This design was run with a modified .lib file in place of the original IHP SG13G2 PDK's. Gate delays, capacitances and power were changed (see the excerpt below), so these are not the results of the original IHP SG13G2. The PDK's .lef, .gds and wire RC files are unchanged.

`src/rtl/updown_seq_pkg.sv`:
```
// Shared types for the up/down sequence controller: FSM state encoding and direction constants.
// No logic, no latency; no backpressure.
package updown_seq_pkg;

  typedef enum logic [1:0] {
    IDLE = 2'd0,
    RUN  = 2'd1,
    DONE = 2'd2
  } seq_state_e;

  localparam logic DIR_UP   = 1'b1;
  localparam logic DIR_DOWN = 1'b0;

endpackage

```
`src/rtl/updown_counter.sv`:
```
// WIDTH-bit synchronous up/down counter with load, enable and direction; wraps modulo 2^WIDTH.
// Q updates one cycle after Ld/En; no backpressure, load has priority over counting.
module updown_counter #(
  parameter int WIDTH = 4
) (
  input  logic             CLK,
  input  logic             RST,
  input  logic             Ld,
  input  logic [WIDTH-1:0] Ld_val,
  input  logic             En,
  input  logic             Up,
  output logic [WIDTH-1:0] Q
);

  localparam logic [WIDTH-1:0] ONE = {{(WIDTH-1){1'b0}}, 1'b1};

  always_ff @(posedge CLK) begin
    if (RST) begin
      Q <= '0;
    end else if (Ld) begin
      Q <= Ld_val;
    end else if (En) begin
      Q <= Up ? (Q + ONE) : (Q - ONE);
    end
  end

endmodule

```
`src/rtl/updown_seq_ctrl.sv`:
```
// Sequenced up/down count from Load to Limit with optional single bounce back to Load.
// Q follows Start by one cycle; En=0 holds the run, Abort returns to IDLE without Done.
module updown_seq_ctrl
  import updown_seq_pkg::*;
#(
  parameter int WIDTH = 4
) (
  input  logic             CLK,
  input  logic             RST,
  input  logic             Start,
  input  logic             Mode,
  input  logic             Bounce,
  input  logic [WIDTH-1:0] Load,
  input  logic [WIDTH-1:0] Limit,
  input  logic             En,
  input  logic             Abort,
  output logic [WIDTH-1:0] Q,
  output logic             Dir,
  output logic             Busy,
  output logic             Done
);

  seq_state_e       state;
  logic [WIDTH-1:0] target;
  logic [WIDTH-1:0] load_q;
  logic             bounce_q;
  logic             bounced;

  logic             accept;
  logic             at_tgt;
  logic             step;
  logic             turn;

  assign accept = (state == IDLE) && Start;
  assign at_tgt = (Q == target);
  // Abort outranks everything in RUN, so it gates both the step and the turnaround.
  assign step   = (state == RUN) && !Abort && En && !at_tgt;
  assign turn   = (state == RUN) && !Abort && En && at_tgt && bounce_q && !bounced;

  updown_counter #(.WIDTH(WIDTH)) u_cnt (
    .CLK    (CLK),
    .RST    (RST),
    .Ld     (accept),
    .Ld_val (Load),
    .En     (step),
    .Up     (Dir),
    .Q      (Q)
  );

  always_ff @(posedge CLK) begin
    if (RST) begin
      state    <= IDLE;
      Dir      <= DIR_UP;
      target   <= '0;
      load_q   <= '0;
      bounce_q <= 1'b0;
      bounced  <= 1'b0;
    end else begin
      case (state)
        IDLE: begin
          if (Start) begin
            state    <= RUN;
            Dir      <= Mode;
            target   <= Limit;
            load_q   <= Load;
            bounce_q <= Bounce;
            bounced  <= 1'b0;
          end
        end
        RUN: begin
          if (Abort) begin
            state <= IDLE;
          end else if (turn) begin
            Dir     <= ~Dir;
            target  <= load_q;
            bounced <= 1'b1;
          end else if (En && at_tgt) begin
            state <= DONE;
          end
        end
        DONE:    state <= IDLE;
        default: state <= IDLE;
      endcase
    end
  end

  // Both flags decode the state register only, so no input reaches them combinationally.
  assign Busy = (state != IDLE);
  assign Done = (state == DONE);

endmodule

```
`config.mk`:
```
export PLATFORM = ihp-sg13g2
export DESIGN_NAME = updown_seq_ctrl
export DESIGN_NICKNAME = d
export VERILOG_FILES = /design/src/rtl/updown_seq_pkg.sv /design/src/rtl/updown_counter.sv /design/src/rtl/updown_seq_ctrl.sv
export SDC_FILE = /design/constraint.sdc
export NUM_CORES = 1
export LEC_CHECK = 0
export ABC_AREA = 1
export BUFFER_PORTS_ARGS = -buffer_cell sg13g2_buf_1
export CELL_PAD_IN_SITES_DETAIL_PLACEMENT = 1
export CELL_PAD_IN_SITES_GLOBAL_PLACEMENT = 2
export CORE_MARGIN = 25
export CORE_UTILIZATION = 37
export CTS_BUF_LIST = sg13g2_buf_4
export CTS_CLUSTER_DIAMETER = 50
export DETAILED_ROUTE_END_ITERATION = 8
export GPL_TIMING_DRIVEN = 1
export LIB_FILES = /design/modified/sg13g2_stdcell_typ_1p20V_25C.lib
export PLACE_DENSITY_LB_ADDON = 0.25
export RECOVER_POWER = 50
export SLEW_MARGIN = 20
export SYNTH_ARGS = -nofsm -noshare
export SYNTH_HDL_FRONTEND = slang
export SYNTH_SLANG_ARGS = --single-unit
export TNS_END_PERCENT = 10
```
`constraint.sdc`:
```
create_clock -name CLK -period 2.78 [get_ports CLK]
set_input_delay 0.417 -clock CLK [delete_from_list [all_inputs] [get_ports CLK]]
set_output_delay 0.417 -clock CLK [all_outputs]
set_load 0.02 [all_outputs]
```
`ihp-sg13g2_excerpts/config.mk`:
```
# From ihp-sg13g2/config.mk (excerpt)
# The design's config.mk overrides what is set with ?=.
export DONT_USE_CELLS += \
sg13g2_lgcp_1 \
sg13g2_sighold \
sg13g2_slgcp_1 \
sg13g2_dfrbp_2
export CORE_MARGIN ?= 17.5
export PLACE_DENSITY ?= 0.65
export MIN_ROUTING_LAYER    ?= Metal2
export MAX_ROUTING_LAYER    ?= Metal5
```
`ihp-sg13g2_excerpts/tech.lef`:
```
# From ihp-sg13g2/lef/sg13g2_tech.lef (excerpt)
LAYER Metal1
  TYPE ROUTING ;
  DIRECTION HORIZONTAL ;
  PITCH 0.42 ;
  WIDTH 0.16 ;
END Metal1
LAYER Metal2
  TYPE ROUTING ;
  DIRECTION VERTICAL ;
  PITCH 0.48 ;
  WIDTH 0.20 ;
END Metal2
LAYER Metal3
  TYPE ROUTING ;
  DIRECTION HORIZONTAL ;
  PITCH 0.42 ;
  WIDTH 0.20 ;
END Metal3
LAYER Metal4
  TYPE ROUTING ;
  DIRECTION VERTICAL ;
  PITCH 0.48 ;
  WIDTH 0.20 ;
END Metal4
LAYER Metal5
  TYPE ROUTING ;
  DIRECTION HORIZONTAL ;
  PITCH 0.42 ;
  WIDTH 0.20 ;
END Metal5
# From ihp-sg13g2/lef/sg13g2_stdcell.lef (excerpt)
SITE CoreSite
  CLASS CORE ;
  SIZE 0.48 BY 3.78 ;
END CoreSite
```
`ihp-sg13g2_excerpts/setRC.tcl`:
```
# From ihp-sg13g2/setRC.tcl (excerpt)
# kohm/um and pF/um, for estimates until the routed wires are extracted.
set_layer_rc -layer Metal2 -resistance 2.53519E-03 -capacitance 1.69121E-04
set_layer_rc -layer Metal3 -resistance 1.54329E-03 -capacitance 1.82832E-04
set_layer_rc -layer Metal4 -resistance 6.31424E-04 -capacitance 1.66454E-04
set_layer_rc -layer Metal5 -resistance 6.84051E-04 -capacitance 8.57431E-05
set_wire_rc -signal -resistance 2.07259E-03 -capacitance 1.73072E-04
set_wire_rc -clock -resistance 2.48603E-03 -capacitance 1.44812E-04
```
`ihp-sg13g2_excerpts/modified/cells.lib`:
```
/* modified .lib (not the original values) */
/* An excerpt, not the whole library; the values are the modified ones that the flow read. Cells:
   for some kinds of gate, the type with the most total area after synthesis of run 1. Some cells of
   the worst setup path after synthesis of run 1 are included. Some of that path's arcs have their
   delay table, with only the index points near the path's slews and loads. The other tables are
   samples, cut to their first index points. Other cells, attributes and tables are omitted. */
/* /design/modified/sg13g2_stdcell_typ_1p20V_25C.lib (modified) */
library (sg13g2_stdcell_typ_1p20V_25C) {
  delay_model : table_lookup;
  capacitive_load_unit (1,pf);
  leakage_power_unit : "1pW";
  time_unit : "1ns";
  voltage_unit : "1V";
  nom_voltage : 1.2;
  power_lut_template (POWER_7x7ds1) {
    variable_1 : input_transition_time;
    variable_2 : total_output_net_capacitance;
  }
  lu_table_template (TIMING_DELAY_7x7ds1) {
    variable_1 : input_net_transition;
    variable_2 : total_output_net_capacitance;
  }
  power_lut_template (passive_POWER_7x1ds1) {
    variable_1 : input_transition_time;
  }
  cell (sg13g2_a21oi_1) {
    area : 9.072;
    cell_leakage_power : 108.753;
    pin (Y) {
      direction : "output";
      function : "!((A1*A2)+B1)";
      max_capacitance : 0.3;
      timing () {
        related_pin : "A1";
        timing_sense : negative_unate;
        timing_type : combinational;
        cell_rise (TIMING_DELAY_7x7ds1) {
          index_1 ("0.0186, 0.0966, 0.174");
          index_2 ("0.001, 0.0234");
          values ( \
            "0.0769327, 0.293073", \
            "0.119142, 0.346306", \
            "0.142248, 0.391061" \
          );
        }
      }
    }
    pin (A1) {
      direction : "input";
      capacitance : 0.0036167;
      rise_capacitance : 0.0035831;
      fall_capacitance : 0.0036503;
    }
    pin (A2) {
      direction : "input";
      capacitance : 0.00365939;
      rise_capacitance : 0.00371498;
      fall_capacitance : 0.00360379;
    }
    pin (B1) {
      direction : "input";
      capacitance : 0.00345395;
      rise_capacitance : 0.00353856;
      fall_capacitance : 0.00336935;
    }
  }
  cell (sg13g2_buf_2) {
    area : 9.072;
    cell_leakage_power : 208.777;
    pin (X) {
      direction : "output";
      function : "A";
      max_capacitance : 0.6;
      timing () {
        related_pin : "A";
        timing_sense : positive_unate;
        timing_type : combinational;
        cell_rise (TIMING_DELAY_7x7ds1) {
          index_1 ("0.0186, 0.0966");
          index_2 ("0.001, 0.0468, 0.078");
          values ( \
            "0.0751315, 0.169111, 0.227756", \
            "0.125301, 0.220729, 0.27931" \
          );
        }
      }
    }
    pin (A) {
      direction : "input";
      capacitance : 0.0028288;
      rise_capacitance : 0.00287604;
      fall_capacitance : 0.00278156;
    }
  }
  cell (sg13g2_dfrbpq_1) {
    area : 48.9888;
    cell_leakage_power : 464.57;
    pin (Q) {
      direction : "output";
      function : "IQ";
      max_capacitance : 0.3;
      timing () {
        related_pin : "CLK";
        timing_sense : non_unate;
        timing_type : rising_edge;
        cell_rise (TIMING_DELAY_7x7ds1) {
          index_1 ("0.0186, 0.0966, 0.174");
          index_2 ("0.039, 0.0648");
          values ( \
            "0.460877, 0.585931", \
            "0.527453, 0.651884", \
            "0.571888, 0.696299" \
          );
        }
      }
    }
    pin (CLK) {
      direction : "input";
      capacitance : 0.00335131;
      rise_capacitance : 0.00359291;
      fall_capacitance : 0.00306944;
      internal_power () {
        rise_power (passive_POWER_7x1ds1) {
          index_1 ("0.0186, 0.0966, 0.174");
          values ( \
            "0.0176749, 0.0170568, 0.017099" \
          );
        }
      }
    }
    pin (D) {
      direction : "input";
      capacitance : 0.00171774;
      rise_capacitance : 0.00170553;
      fall_capacitance : 0.00172996;
    }
    pin (RESET_B) {
      direction : "input";
      capacitance : 0.00615486;
      rise_capacitance : 0.00616687;
      fall_capacitance : 0.00614484;
    }
    ff (IQ,IQN) {
      clear : "RESET_B'";
      clocked_on : "CLK";
      next_state : "D";
    }
  }
  cell (sg13g2_inv_1) {
    area : 5.4432;
    cell_leakage_power : 119.706;
    pin (Y) {
      direction : "output";
      function : "!(A)";
      max_capacitance : 0.3;
      timing () {
        related_pin : "A";
        timing_sense : negative_unate;
        timing_type : combinational;
        cell_rise (TIMING_DELAY_7x7ds1) {
          index_1 ("0.0186, 0.0966");
          index_2 ("0.001, 0.0234, 0.039");
          values ( \
            "0.024472, 0.101027, 0.152483", \
            "0.0474017, 0.151581, 0.205087" \
          );
        }
      }
    }
    pin (A) {
      direction : "input";
      capacitance : 0.00335492;
      rise_capacitance : 0.00341546;
      fall_capacitance : 0.00329438;
    }
  }
  cell (sg13g2_nand2_1) {
    area : 7.2576;
    cell_leakage_power : 77.1833;
    pin (Y) {
      direction : "output";
      function : "!(A*B)";
      max_capacitance : 0.3;
      internal_power () {
        related_pin : "B";
        rise_power (POWER_7x7ds1) {
          index_1 ("0.0186, 0.0966, 0.174");
          index_2 ("0.001, 0.0234, 0.039");
          values ( \
            "0.00205242, 0.00220766, 0.00218169", \
            "0.00189191, 0.00206443, 0.00206989", \
            "0.00201432, 0.00199954, 0.00203859" \
          );
        }
      }
    }
    pin (A) {
      direction : "input";
      capacitance : 0.00389601;
      rise_capacitance : 0.00395231;
      fall_capacitance : 0.0038397;
    }
    pin (B) {
      direction : "input";
      capacitance : 0.00402046;
      rise_capacitance : 0.00417964;
      fall_capacitance : 0.00386127;
    }
  }
  cell (sg13g2_nand2_2) {
    area : 10.8864;
    pin (Y) {
      direction : "output";
      function : "!(A*B)";
      max_capacitance : 0.6;
      timing () {
        related_pin : "B";
        timing_sense : negative_unate;
        timing_type : combinational;
        cell_rise (TIMING_DELAY_7x7ds1) {
          index_1 ("0.0966, 0.174, 0.3294");
          index_2 ("0.001, 0.0468");
          values ( \
            "0.0487727, 0.133504", \
            "0.0611994, 0.168046", \
            "0.0776601, 0.22231" \
          );
        }
      }
    }
    pin (A) {
      direction : "input";
      capacitance : 0.00754869;
      rise_capacitance : 0.0076737;
      fall_capacitance : 0.00742369;
    }
    pin (B) {
      direction : "input";
      capacitance : 0.00771273;
      rise_capacitance : 0.00803562;
      fall_capacitance : 0.00738983;
    }
  }
  cell (sg13g2_nor2b_1) {
    area : 9.072;
    cell_leakage_power : 177.151;
    pin (Y) {
      direction : "output";
      function : "!(A+!B_N)";
      max_capacitance : 0.3;
      timing () {
        related_pin : "B_N";
        timing_sense : positive_unate;
        timing_type : combinational;
        cell_rise (TIMING_DELAY_7x7ds1) {
          index_1 ("0.0186, 0.0966, 0.174");
          index_2 ("0.001, 0.0234");
          values ( \
            "0.0905822, 0.256031", \
            "0.132841, 0.298601", \
            "0.160006, 0.325995" \
          );
        }
      }
    }
    pin (A) {
      direction : "input";
      capacitance : 0.00324506;
      rise_capacitance : 0.00332709;
      fall_capacitance : 0.00316303;
    }
    pin (B_N) {
      direction : "input";
      capacitance : 0.00251518;
      rise_capacitance : 0.0025487;
      fall_capacitance : 0.00248167;
    }
  }
  cell (sg13g2_o21ai_1) {
    area : 9.072;
    cell_leakage_power : 235.55;
    pin (Y) {
      direction : "output";
      function : "!((A1+A2)*B1)";
      max_capacitance : 0.3;
      timing () {
        related_pin : "A1";
        timing_sense : negative_unate;
        timing_type : combinational;
        cell_rise (TIMING_DELAY_7x7ds1) {
          index_1 ("0.0186, 0.0966");
          index_2 ("0.001, 0.0234, 0.039");
          values ( \
            "0.0688467, 0.230336, 0.340914", \
            "0.0982087, 0.263713, 0.374582" \
          );
        }
      }
      internal_power () {
        related_pin : "B1";
        rise_power (POWER_7x7ds1) {
          index_1 ("0.0186, 0.0966, 0.174");
          index_2 ("0.001, 0.0234");
          values ( \
            "0.0019678, 0.00256453", \
            "0.00178959, 0.00229028", \
            "0.00196188, 0.0021222" \
          );
        }
      }
    }
    pin (A1) {
      direction : "input";
      capacitance : 0.00330412;
      rise_capacitance : 0.0033949;
      fall_capacitance : 0.00321334;
    }
    pin (A2) {
      direction : "input";
      capacitance : 0.00327379;
      rise_capacitance : 0.00345699;
      fall_capacitance : 0.00309059;
    }
    pin (B1) {
      direction : "input";
      capacitance : 0.00314544;
      rise_capacitance : 0.00323363;
      fall_capacitance : 0.00305725;
    }
  }
  cell (sg13g2_tiehi) {
    area : 7.2576;
    cell_leakage_power : 60.3887;
    pin (L_HI) {
      direction : "output";
      function : "1";
    }
  }
  cell (sg13g2_xnor2_1) {
    area : 14.5152;
    cell_leakage_power : 220.087;
    pin (Y) {
      direction : "output";
      function : "!(A^B)";
      max_capacitance : 0.3;
      timing () {
        related_pin : "A";
        timing_sense : non_unate;
        timing_type : combinational;
        cell_rise (TIMING_DELAY_7x7ds1) {
          index_1 ("0.0186, 0.0966");
          index_2 ("0.001, 0.0234, 0.039");
          values ( \
            "0.0864898, 0.2964, 0.439392", \
            "0.130281, 0.347547, 0.491118" \
          );
        }
      }
    }
    pin (A) {
      direction : "input";
      capacitance : 0.00674615;
      rise_capacitance : 0.00678598;
      fall_capacitance : 0.00670632;
    }
    pin (B) {
      direction : "input";
      capacitance : 0.00610597;
      rise_capacitance : 0.00613153;
      fall_capacitance : 0.00608041;
    }
  }
}
```
(results with the modified .lib)
### Yosys cells after proc, flatten, opt, wreduce, memory -nomap -nowiden

Cells that the tools add are included.

* register bits: 17
* logic and storage cells: 56
* output and inout bits: 7
* input bits: 15

* equal/unequal tests: 8
* add/sub/neg operators: 2
* reductions and logical operators: 18
* bitwise gates (word level): 1
* mux-type cells: 20

Operators by type and width (number)
* 4-bit two-way mux: 6
* 1-bit logical AND: 8
* 2-bit two-way mux: 4
* 4-bit one-hot mux with 2 select lines: 1
* 1-bit two-way mux: 6
* 2-bit inequality test (second input constant): 3
* 2-bit nonzero test: 3
* 4-bit by 1-bit adder with 4-bit output (second input constant): 1
* 4-bit == test: 1
* 1-bit one-hot mux with 2 select lines: 2
* 2-bit one-hot mux with 2 select lines: 1
* 4-bit AND reduction: 1
* 4-bit by 1-bit subtractor with 4-bit output (second input constant): 1
* 1-bit zero test: 3
* 3-bit by 2-bit inequality test with 1-bit output (second input constant): 1
* 3-bit inequality test (second input constant): 1
* 3-bit AND reduction: 1
* 2-bit by 1-bit == test with 1-bit output (second input constant): 1
* 2-bit == test (second input constant): 1
* 2-bit zero test: 1
* 2-bit AND reduction: 1
* 1-bit NOT: 1

### Depth between registers and ports, before layout

Gate-level depths: netlist of run 1.

* depth in word-level cells: 9
* mapped depth: 10
* mapped depth without buffers: 10

### Hierarchy

Synthesis of run 1 repeated with hierarchy kept, for this count alone.

* cells, all modules: 163
* area total of the unflattened synthesis: 1997.7 µm²

By module, submodules not included
* updown_seq_ctrl: area an instance 1406.2 µm², cells an instance 108, instances 1
* updown_counter: area an instance 591.5 µm², cells an instance 55, instances 1

### Least setup slack after synthesis of run 1

Ideal clock, no wire load.

* path kind: reg2reg
* start point: register u_cnt.Q[1]
* end point: register u_cnt.Q[1]
* setup slack: 1.264 ns
* stages on the path, launching flop included: 8
* period minus slack after synthesis: 1.516 ns
* required time: 2.556 ns
* arrival time: 1.292 ns
* library setup time: 0.224 ns
* cell sequence: dfrbpq_1 -> nand2_1 -> nand2_2 -> nand2_2 -> o21ai_1 -> nand2_2 -> nand2b_1 -> nor2b_1

* word-level cells in the longest chain between the ends: 4
* elaborated cells between the ends (all ways): 9
* classes of those cells: add/sub (2); eq/ne (1); mux (3); reduce/logical (3)

Ends and longest elaborated chain
* from (decl): RTL line updown_counter.sv:12 `output logic [WIDTH-1:0] Q`
* from (signal assigned): RTL line updown_counter.sv:21 `Q <= Ld_val;`
* from (signal assigned): RTL line updown_counter.sv:23 `Q <= Up ? (Q + ONE) : (Q - ONE);`
* 4-bit by 1-bit subtractor with 4-bit output, or another cell as far along: RTL line updown_counter.sv:23
* 4-bit two-way mux or 1-bit zero test (tied branches): RTL line updown_counter.sv:23, updown_seq_ctrl.sv:37
* 4-bit two-way mux or 1-bit logical AND (tied branches): RTL line updown_counter.sv:22, updown_seq_ctrl.sv:37
* 4-bit two-way mux or 2-bit nonzero test (tied branches)

Parallel ways exist; a longest one is shown, timed or not. The select of a mux whose other input is x is not followed.
A chain may end at the register's enable or synchronous reset.

### Final worst setup path of run 1

* start point: register state[0]
* end point: register u_cnt.Q[0]

* word-level cells in the longest chain between the ends: 5
* elaborated cells between the ends (all ways): 8
* classes of those cells: eq/ne (1); mux (1); reduce/logical (6)

Ends and longest elaborated chain
* from (decl): RTL line updown_seq_ctrl.sv:23 `seq_state_e state;`
* from (signal assigned): RTL line updown_seq_ctrl.sv:52 `state <= IDLE;`
* from (signal assigned): RTL line updown_seq_ctrl.sv:62 `state <= RUN;`
* from (signal assigned): RTL line updown_seq_ctrl.sv:72 `state <= IDLE;`
* 2-bit by 1-bit == test with 1-bit output: RTL line updown_seq_ctrl.sv:37 `assign step = (state == RUN) && !Abort && En && !at_tgt;`
* 1-bit logical AND (3 in a row): RTL line updown_seq_ctrl.sv:37
* 2-bit nonzero test (no source line)

Parallel ways exist; a longest one is shown, timed or not.

### The excerpt's cells in the synthesized netlist of run 1

Cells by type
* dfrbpq_1: number 17, total area 832.8 µm²
* nand2_1: number 41, total area 297.6 µm²
* o21ai_1: number 20, total area 181.4 µm²
* inv_1: number 19, total area 103.4 µm²
* nand2_2: number 8, total area 87.1 µm²
* nor2b_1: number 7, total area 63.5 µm²
* buf_2: number 2, total area 18.1 µm²
* xnor2_1: number 1, total area 14.5 µm²
* a21oi_1: number 1, total area 9.1 µm²
* tiehi: number 1, total area 7.3 µm²
* types not in the excerpt (12): number 43, total area 413.7 µm²
* all cells: number 160, total area 2028.5 µm²

### Slew, load and delay along the worst setup path after synthesis of run 1

Ideal clock, no wire load.

* path kind: reg2reg
* launch clock arrival: 0.0000 ns

Arc by arc
* dfrbpq_1: timing arc CLK to Q, edges rise to rise, slew at the input 0.0000 ns, output load 0.0566 pF, arc delay 0.5304 ns
* nand2_1: timing arc A to Y, edges rise to fall, slew at the input 0.4110 ns, output load 0.0074 pF, arc delay 0.1438 ns
* nand2_2: timing arc B to Y, edges fall to rise, slew at the input 0.1147 ns, output load 0.0077 pF, arc delay 0.0648 ns
* nand2_2: timing arc A to Y, edges rise to fall, slew at the input 0.0467 ns, output load 0.0066 pF, arc delay 0.0486 ns
* o21ai_1: timing arc A1 to Y, edges fall to rise, slew at the input 0.0373 ns, output load 0.0195 pF, arc delay 0.2099 ns
* nand2_2: timing arc A to Y, edges rise to fall, slew at the input 0.2316 ns, output load 0.0185 pF, arc delay 0.1278 ns
* nand2b_1: timing arc B to Y, edges fall to rise, slew at the input 0.0997 ns, output load 0.0026 pF, arc delay 0.0586 ns
* nor2b_1: timing arc B_N to Y, edges rise to rise, slew at the input 0.0417 ns, output load 0.0017 pF, arc delay 0.1083 ns

* arrival time: 1.2921 ns
* required time: 2.5560 ns
* setup slack: 1.2640 ns

(results with the modified .lib)
==> summary by stage, run 1 <==
Run status
The run finished with clean final reports.

Finish
For this run, the post-layout net count is about 220. The count of inserted antenna diode cells is 0. The area taken by flip-flops and latches is between 800 and 900 µm². The fraction of final layout cells sized beyond drive strength 1 is ~9.7%. From synthesis to final layout, the design area changed by 17.0%. The layout has roughly 420 filler cells. Summing all multi-input logic gate instances after layout gives approximately 970 µm².

Pwr
The maximum VDD drop is roughly 3.1 mV. For this design the total switching power over the nets is roughly 0.15 mW. Dividing total power by cell area gives a power density of about 360 mW/mm². Summed over all cells, the static leakage comes to ~180 nW. In this run, the combinational gates consume about 14% of the power. The internal portion of total power is 0.691 mW. The part of the total power dissipated in the clock network is 18.3%. The sequential share of power is slightly below 70%. The net switching share of the total power is 18.2%.

Worst setup path
The nature of the critical path startpoint is a flop. In this run the critical register-to-register path is launched from state[0]. The most critical setup path has its startpoint at state[0]. STA classifies the critical path endpoint as a flop. At the worst endpoint, the arrival time is 1990 ps. For the worst setup path, the data required time is around 2900 ps. The critical setup path kind is reg -> reg. Along the worst path, the maximum fanout reaches 8.

GRT
The via count of the first global-routing pass came to between 1000 and 1500. The largest net degree at the start of global routing is 9. The first global-routing pass estimated 6920 µm of wire. The overall fraction of global-route tracks in use is between 4 and 5%. The number of antenna violations at the first check in global routing is 0.

After global routing the overflow that remains totals 0.

STA
The slew at the pin with the worst max-slew slack is around 370 ps. The worst-case setup margin in the final layout is between 800 and 900 ps. The final max-slew violation count came to 0. Static timing analysis puts the maximum clock frequency at slightly above 500 MHz. Clock skew on the completed layout was measured at just over 7 ps. The max-fanout violation count is 0. The final-layout setup total negative slack is 0 ps. The final number of setup-violating endpoints is 0. Setup repair after global routing left no endpoint under its margin. The final critical delay including setup and external delays is slightly below 2000 ps. Dividing the final minimum period by the clock period gives 69.3%. The remaining max-slew budget at the tightest pin is between 80% and 90%. The number of hold violations in the final report came to 0.

Logic synthesis
By area, the combinational part of the netlist is dominated by simple AND/OR/NAND/NOR gates. By area the synthesized netlist is led by dfrbpq_1 41%, nand2_1 15%, o21ai_1 8.9%. The multiplexer area fraction after synthesis is 0%.

The library cell occupying the most area in the post-synthesis netlist is dfrbpq_1. The number of storage elements in the synthesis netlist is 17. The count of mapped cells out of synthesis is 160.

The part of the Yosys area used for sequential elements is 41.1%. The area share of and/or/nand/nor cells after synthesis is 38.0%. The xor and xnor area share after synthesis is 0.716%. In this run, distinct cell masters in the synthesized netlist total 22. The synthesis warning total is 1.

The commonest cells after synthesis are 41 x nand2_1, 20 x o21ai_1, 19 x inv_1. Summing the areas of all compound-gate instances in the mapped netlist gives under 10% of the synthesized area. The synthesized design devotes to its leading area cell type between 40% and 50% of total area.

The library cell with the highest instance count after synthesis is nand2_1. The mean instance size in the synthesized netlist is 12.7 µm². After synthesis the cells add up to 0.00203 mm². The leading register cell type out of synthesis is dfrbpq_1.

CTS
Once the clock tree was built, the setup fixing pass inserted 0 buffers. The CTS clock-pin slew for the worst setup and hold paths is 60 ps. The hold-fix buffer count after cts is 0. The number of H-tree levels is 2. The clock sink count is 17.

The cell at the root of the clock tree is buf_4. After clock tree synthesis, the repair step resized 0 gates. The TritonCTS clock tree is built. The number of buffers on the longest clock path is 2.

The TritonCTS buffer count is 5. The clock network latency to the later pin of the worst-skew pair is ~270 ps.

Die
The initialized floorplan defines 19 standard-cell rows. The number of tap cells inserted is 0. 22 I/O pins were placed. The floorplan step defined a core boundary enclosing roughly 0.0053 mm².

The die is around 120 µm wide. Once the floorplan was initialized, standard cells occupied approximately two fifths of the core. The floorplan step defined a die boundary enclosing between 0.015 and 0.02 mm².

The vertical extent of the die is roughly 120 µm.

Drt
The average wire per standard cell is a little over 20 µm. The count of vias placed by the detailed router is 1030. After detailed routing, the number of remaining DRC violations is 0. For this block, the initial DRC count from the detailed router was 19. The number of nets with antenna violations after routing is 0. Wires add up to 4230 µm. Dividing the detail-routed via count by the number of cells gives ~5. For this run, the detailed router's first-pass iteration total came to 4.

Run
The tool flagged a number of max-cap violations equal to 0.

Placement
The post-DP HPWL is approximately 3500 µm. The congestion estimate from routability-driven global placement came to between 0.4 and 0.5. The count of input and output buffers is 21. At the placement stage, the worst setup path has a slack of between 900 and 1000 ps.

Min path
In this run the worst hold path is classified as in -> reg. The startpoint identified for the worst hold timing path is RST.
## flip-flops by register name, summed over array words and instances, names as in the netlist
name	flops
load_q	4
target	4
u_cnt.Q	4
bounced	1
state	2
bounce_q	1
Dir	1
## cell type report
cell class | instances | share of cell area [%]
inverters | 27 | 7.19
multi-input cells | 112 | 40.8
clock buffers | 5 | 3.06
tie cells | 17 | 5.20
repair buffers | 26 | 7.95
clock inverters | 3 | 0.688
flip-flops and latches | 17 | 35.1
## metal layers
metal | vias up | wire length, µm | track usage (%)
Metal1 | 587 | - | -
Metal2 | 432 | 2410 | 10.5
Metal3 | 11 | 1770 | 6.08
Metal4 | 0 | 52 | 0
Metal5 | - | 0 | 0
## worst max-delay path, stage by stage (launching register included)
cell      delay (ps)
dfrbpq_1         350
inv_1            100
nand3_1          250
buf_1            310
inv_1            260
nand2_1          130
o21ai_1           80
nand2_1           90
nand2_1           50
nand2_1           60
inv_1             40
## layout by cell type (no fill, tap or decap), drive strengths merged, types with 2 or more instances in the layout
cell / n
nor2b: 7
nand4: 2
nand2: 49
nor2: 8
nand3: 11
tiehi: 17
nor3: 2
nand2b: 10
o21ai: 20
buf: 31
dfrbpq: 17
inv: 30
## power groups by stage
stage          clock, mW  combinational [mW]  sequential, mW
2_1_floorplan          0              0.0876           0.584
3_3_place_gp           0               0.115           0.582
3_5_place_dp           0               0.119           0.583
4_1_cts            0.161               0.119           0.574
5_1_grt            0.172               0.131           0.575
6_report           0.155               0.116           0.574
## through the flow
step                cell area (µm²)  power, mW  hold WS [ps]  utilization (%)  instances
floorplan                      2140      0.671           478                -        176
global placement               2300      0.697           515             43.6        199
detailed placement             2300      0.702           520             43.6        199
CTS                            2390      0.854           345             45.3        207
global route                   2370      0.878           343             45.0        207
finish                         2370      0.845           361             45.0        207
## worst paths after layout
kind	to	slack, ps	cells after the start
max	u_cnt.Q[0]	850	10
max reg2reg	u_cnt.Q[0]	850	10
min	state[1]	360	2
min reg2reg	bounce_q	530	2
## kinds of logic (layout without fill, tap and decap cells)
logic type / after synthesis / in the layout
and+or+nand+nor: 90 / 90
buffers and inverters: 30 / 61
AOI/OAI and AO/OA: 21 / 21
DFF: 17 / 17
other: 1 / 17
xor gates and xnor gates: 1 / 1
(Power assumes the default switching activity.)
==> run 2, diff against run 1 <==
Settings changed: ABC_AREA 1 to 0, CORE_UTILIZATION 37 to 36.
Clock period 2.78 ns to 2 ns, I/O delays scaled along.
(results with the modified .lib)
==> summary by stage, run 2 <==
Run status
The flow ran to the end, and the final reports show no timing, DRC or antenna violations.

STA
Setup repair after global routing left no endpoint under its margin. The timing-limited maximum frequency is 538 MHz (+3.6%). The slew at the pin with the worst max-slew slack is 310 ps (-61.4 ps). The final max-slew violation count is 0 (unchanged). The final-layout setup total negative slack came to 0 ps (unchanged).

The max-fanout violation count came to 0 (unchanged). The final critical delay including setup and external delays came to 1860 ps (-67.5 ps). The final number of setup-violating endpoints is 0 (unchanged). The post-route clock skew is 9.99 ps (+2.74 ps). The share of the cycle needed by the critical path after routing is 92.9% (+24 points). The tightest hold margin was 254 ps (-107 ps). The remaining max-slew budget at the tightest pin is 87.6% (+2.4 points). The number of hold violations in the final report is 0 (unchanged).

Die
The core region area was 0.00470 mm² (-11%). The total number of placement rows was 18 (-1). The overall die area is 0.0143 mm² (-7.0%).

The floorplan die width is 120 µm (-3.6%). The vertical extent of the die is 120 µm (-3.6%). The number of tap cells inserted is 0 (unchanged). The effective utilization at floorplan is 37.1% (-1.4 points). The number of I/O pins was 22 (unchanged).

Finish
The filler cell count in the final layout is 352 (-17%). The top cell types in the final layout, fill and taps aside, are 24 x buf_1, 17 x tiehi, 17 x nand2_1. The number of nets at the end of the flow is 168 (-24%). The fraction of final layout cells sized beyond drive strength 1 is 7.79% (-1.9 points).

The library cell used most frequently in the layout, excluding fill and tap cells, is buf_1. The post-layout instance count excluding filler cells is 154 (-26%). The core utilization of the finished layout is 44.7% (-0.32 points).

The count of inserted antenna diode cells is 0 (unchanged). The area growth from synthesis to final layout is 20.5%. The largest registers in the layout are load_q: 4 flops, target: 4 flops, u_cnt.Q: 4 flops.

Worst setup path
The largest stage delay on the critical path is 390 ps (+40 ps). The arrival time reported for the critical path endpoint is 1870 ps (-120 ps). The start of the worst register-to-register path is u_cnt.Q[2].

STA classifies the critical path endpoint as a flop. STA classifies the critical path startpoint as a flop. The critical setup path kind is reg -> reg. The slowest cell on the critical path is dfrbpq_2.

The timing startpoint of the critical path is u_cnt.Q[2]. The buffer and inverter count on the worst path is 1 (-3). The kind of cell with the highest combined delay along the critical path is simple AND/OR/NAND/NOR gates. The peak fanout along the critical path is 8 (unchanged). The worst endpoint required time was 2010 ps (-840 ps).

Traced cell by cell, the critical path runs through xor2_1, nor4_2, a21oi_2, buf_2, nand2b_1, a21oi_1.

CTS
The clock network latency to the later pin of the worst-skew pair is 270 ps (about the same). The TritonCTS clock tree is built. The CTS clock-pin slew for the worst setup and hold paths is 60 ps (about the same). The number of buffers on the longest clock path is 2 (unchanged). The number of H-tree levels is 2 (unchanged). The TritonCTS buffer count is 5 (unchanged). The hold-fix buffer count after cts is 0 (unchanged). The clock sink count is 17 (unchanged). The tree is rooted in a buf_4.

GRT
The overall fraction of global-route tracks in use is 3.69% (-0.33 points). The aggregate global routing overflow is 0 (unchanged). The via count of the first global-routing pass is 865 (-23%). The largest net degree at the start of global routing came to 9 (unchanged). The wire length of the first global-routing pass is 5590 µm (-19%). The number of antenna violations at the first check in global routing is 0 (unchanged).

Placement
The count of input and output buffers is 21 (unchanged). The placed cell count is 146 (-27%). The routability congestion estimate is 0.472 (-5.4%).

The post-DP HPWL is 2900 µm (-18%).

Drt
The number of nets with antenna violations after routing is 0 (unchanged). The number of detailed-route iterations in the first pass is 3 (-1). The final wirelength is 3620 µm (-14%). The DRC violations left is 0 (unchanged). The ratio of routed vias to standard cells came to 5.14 (+3.4%). The violation count after the first detailed-route iteration came to 61 (+42).

The count of vias placed by the detailed router is 792 (-23%). The average wire per standard cell came to 23.5 µm (+15%).

Logic synthesis
The fraction of post-synthesis cell area in the top cell type by area is 47.8% (+6.7 points). By area the synthesized netlist is led by dfrbpq_1 48%, a21oi_1 7.8%, nand2_1 7.1%. The mean instance size in the synthesized netlist came to 16.1 µm² (+27%). The most used flip-flop cell after synthesis is dfrbpq_1. The number of different library cells in the post-synthesis netlist is 24 (+9.1%). Of all cell types, the one taking the most synthesized area is dfrbpq_1.

The combined area of all synthesized cells is 0.00174 mm² (-14%). The part of the Yosys area used for sequential elements is 47.8% (+6.7 points). The number of storage elements in the synthesis netlist is 17 (unchanged). Ranked by instance count, the synthesized netlist is headed by 17 x dfrbpq_1, 17 x nand2_1, 15 x a21oi_1.

The count of mapped cells out of synthesis is 108 (-33%). The synthesis warning total is 1 (unchanged).

Min path
The path category of the worst min-delay check is in -> reg. The launch instance of the worst min-delay path is Abort.

Pwr
The total power draw is 1.12 mW (+33%). The leakage power total came to 161 nW (-9.5%). The maximum VDD drop is 5.96 mV (+93%).

The cell area power density is 534 mW/mm² (+50%).

Run
The max-capacitance violation count is 0 (unchanged).
[run 2: what timing repair did]
action | 4_1_cts | 5_1_grt
setup buffers | 0 | 0
gates resized for setup | 0 | 2
endpoints found under the setup margin | 0 | 2
[run 2: final timing paths]
path | depth (start not counted) | endpoint | slack (ps)
worst max-delay path | 6 | target[1] | 140
worst min-delay path | 2 | state[1] | 250
worst max register to register | 6 | target[1] | 140
worst min register to register | 2 | bounce_q | 540
[run 2: final cells by class]
| cell class | instances | area [µm²] | share of cell area (%) |
|---|---|---|---|
| Clock inverter | 3 | 16.3 | 0.777 |
| Inverter | 2 | 10.9 | 0.518 |
| Clock buffer | 5 | 72.6 | 3.45 |
| Multi-Input combinational cell | 84 | 847 | 40.3 |
| Timing Repair Buffer | 26 | 192 | 9.15 |
| Sequential cell | 17 | 838 | 39.9 |
| Tie cell | 17 | 123 | 5.87 |
[run 2: cells by family (layout without fill, tap and decap cells)]
| kind of cell | after synthesis | in the layout | synth area share (%) |
|---|---|---|---|
| and+or+nand+nor | 49 | 49 | 24.9 |
| AOI/OAI and AO/OA | 22 | 22 | 11.9 |
| muxes | 5 | 5 | 5.20 |
| other | 1 | 17 | 0.416 |
| buffers and inverters | 6 | 36 | 3.23 |
| xor gates and xnor gates | 8 | 8 | 6.66 |
| DFF | 17 | 17 | 47.8 |
[run 2: per-layer routing]
layer / global-route usage [%] / wire length [µm]
Metal2: 10.5 / 2200
Metal3: 4.99 / 1420
Metal4: 0 / 2
Metal5: 0 / 0
[run 2: report_power, final]
part           internal, mW  switching [mW]
Combinational        0.0528          0.0646
Clock                 0.118          0.0990
Sequential            0.772          0.0162
Total                 0.943           0.180
[run 2: metrics by stage]
step	instance area, µm²	worst slack [ps]
2_1_floorplan	1870	8.03
3_3_place_gp	2010	196
3_5_place_dp	2010	137
4_1_cts	2100	84.0
5_1_grt	2100	23.1
6_report	2100	141
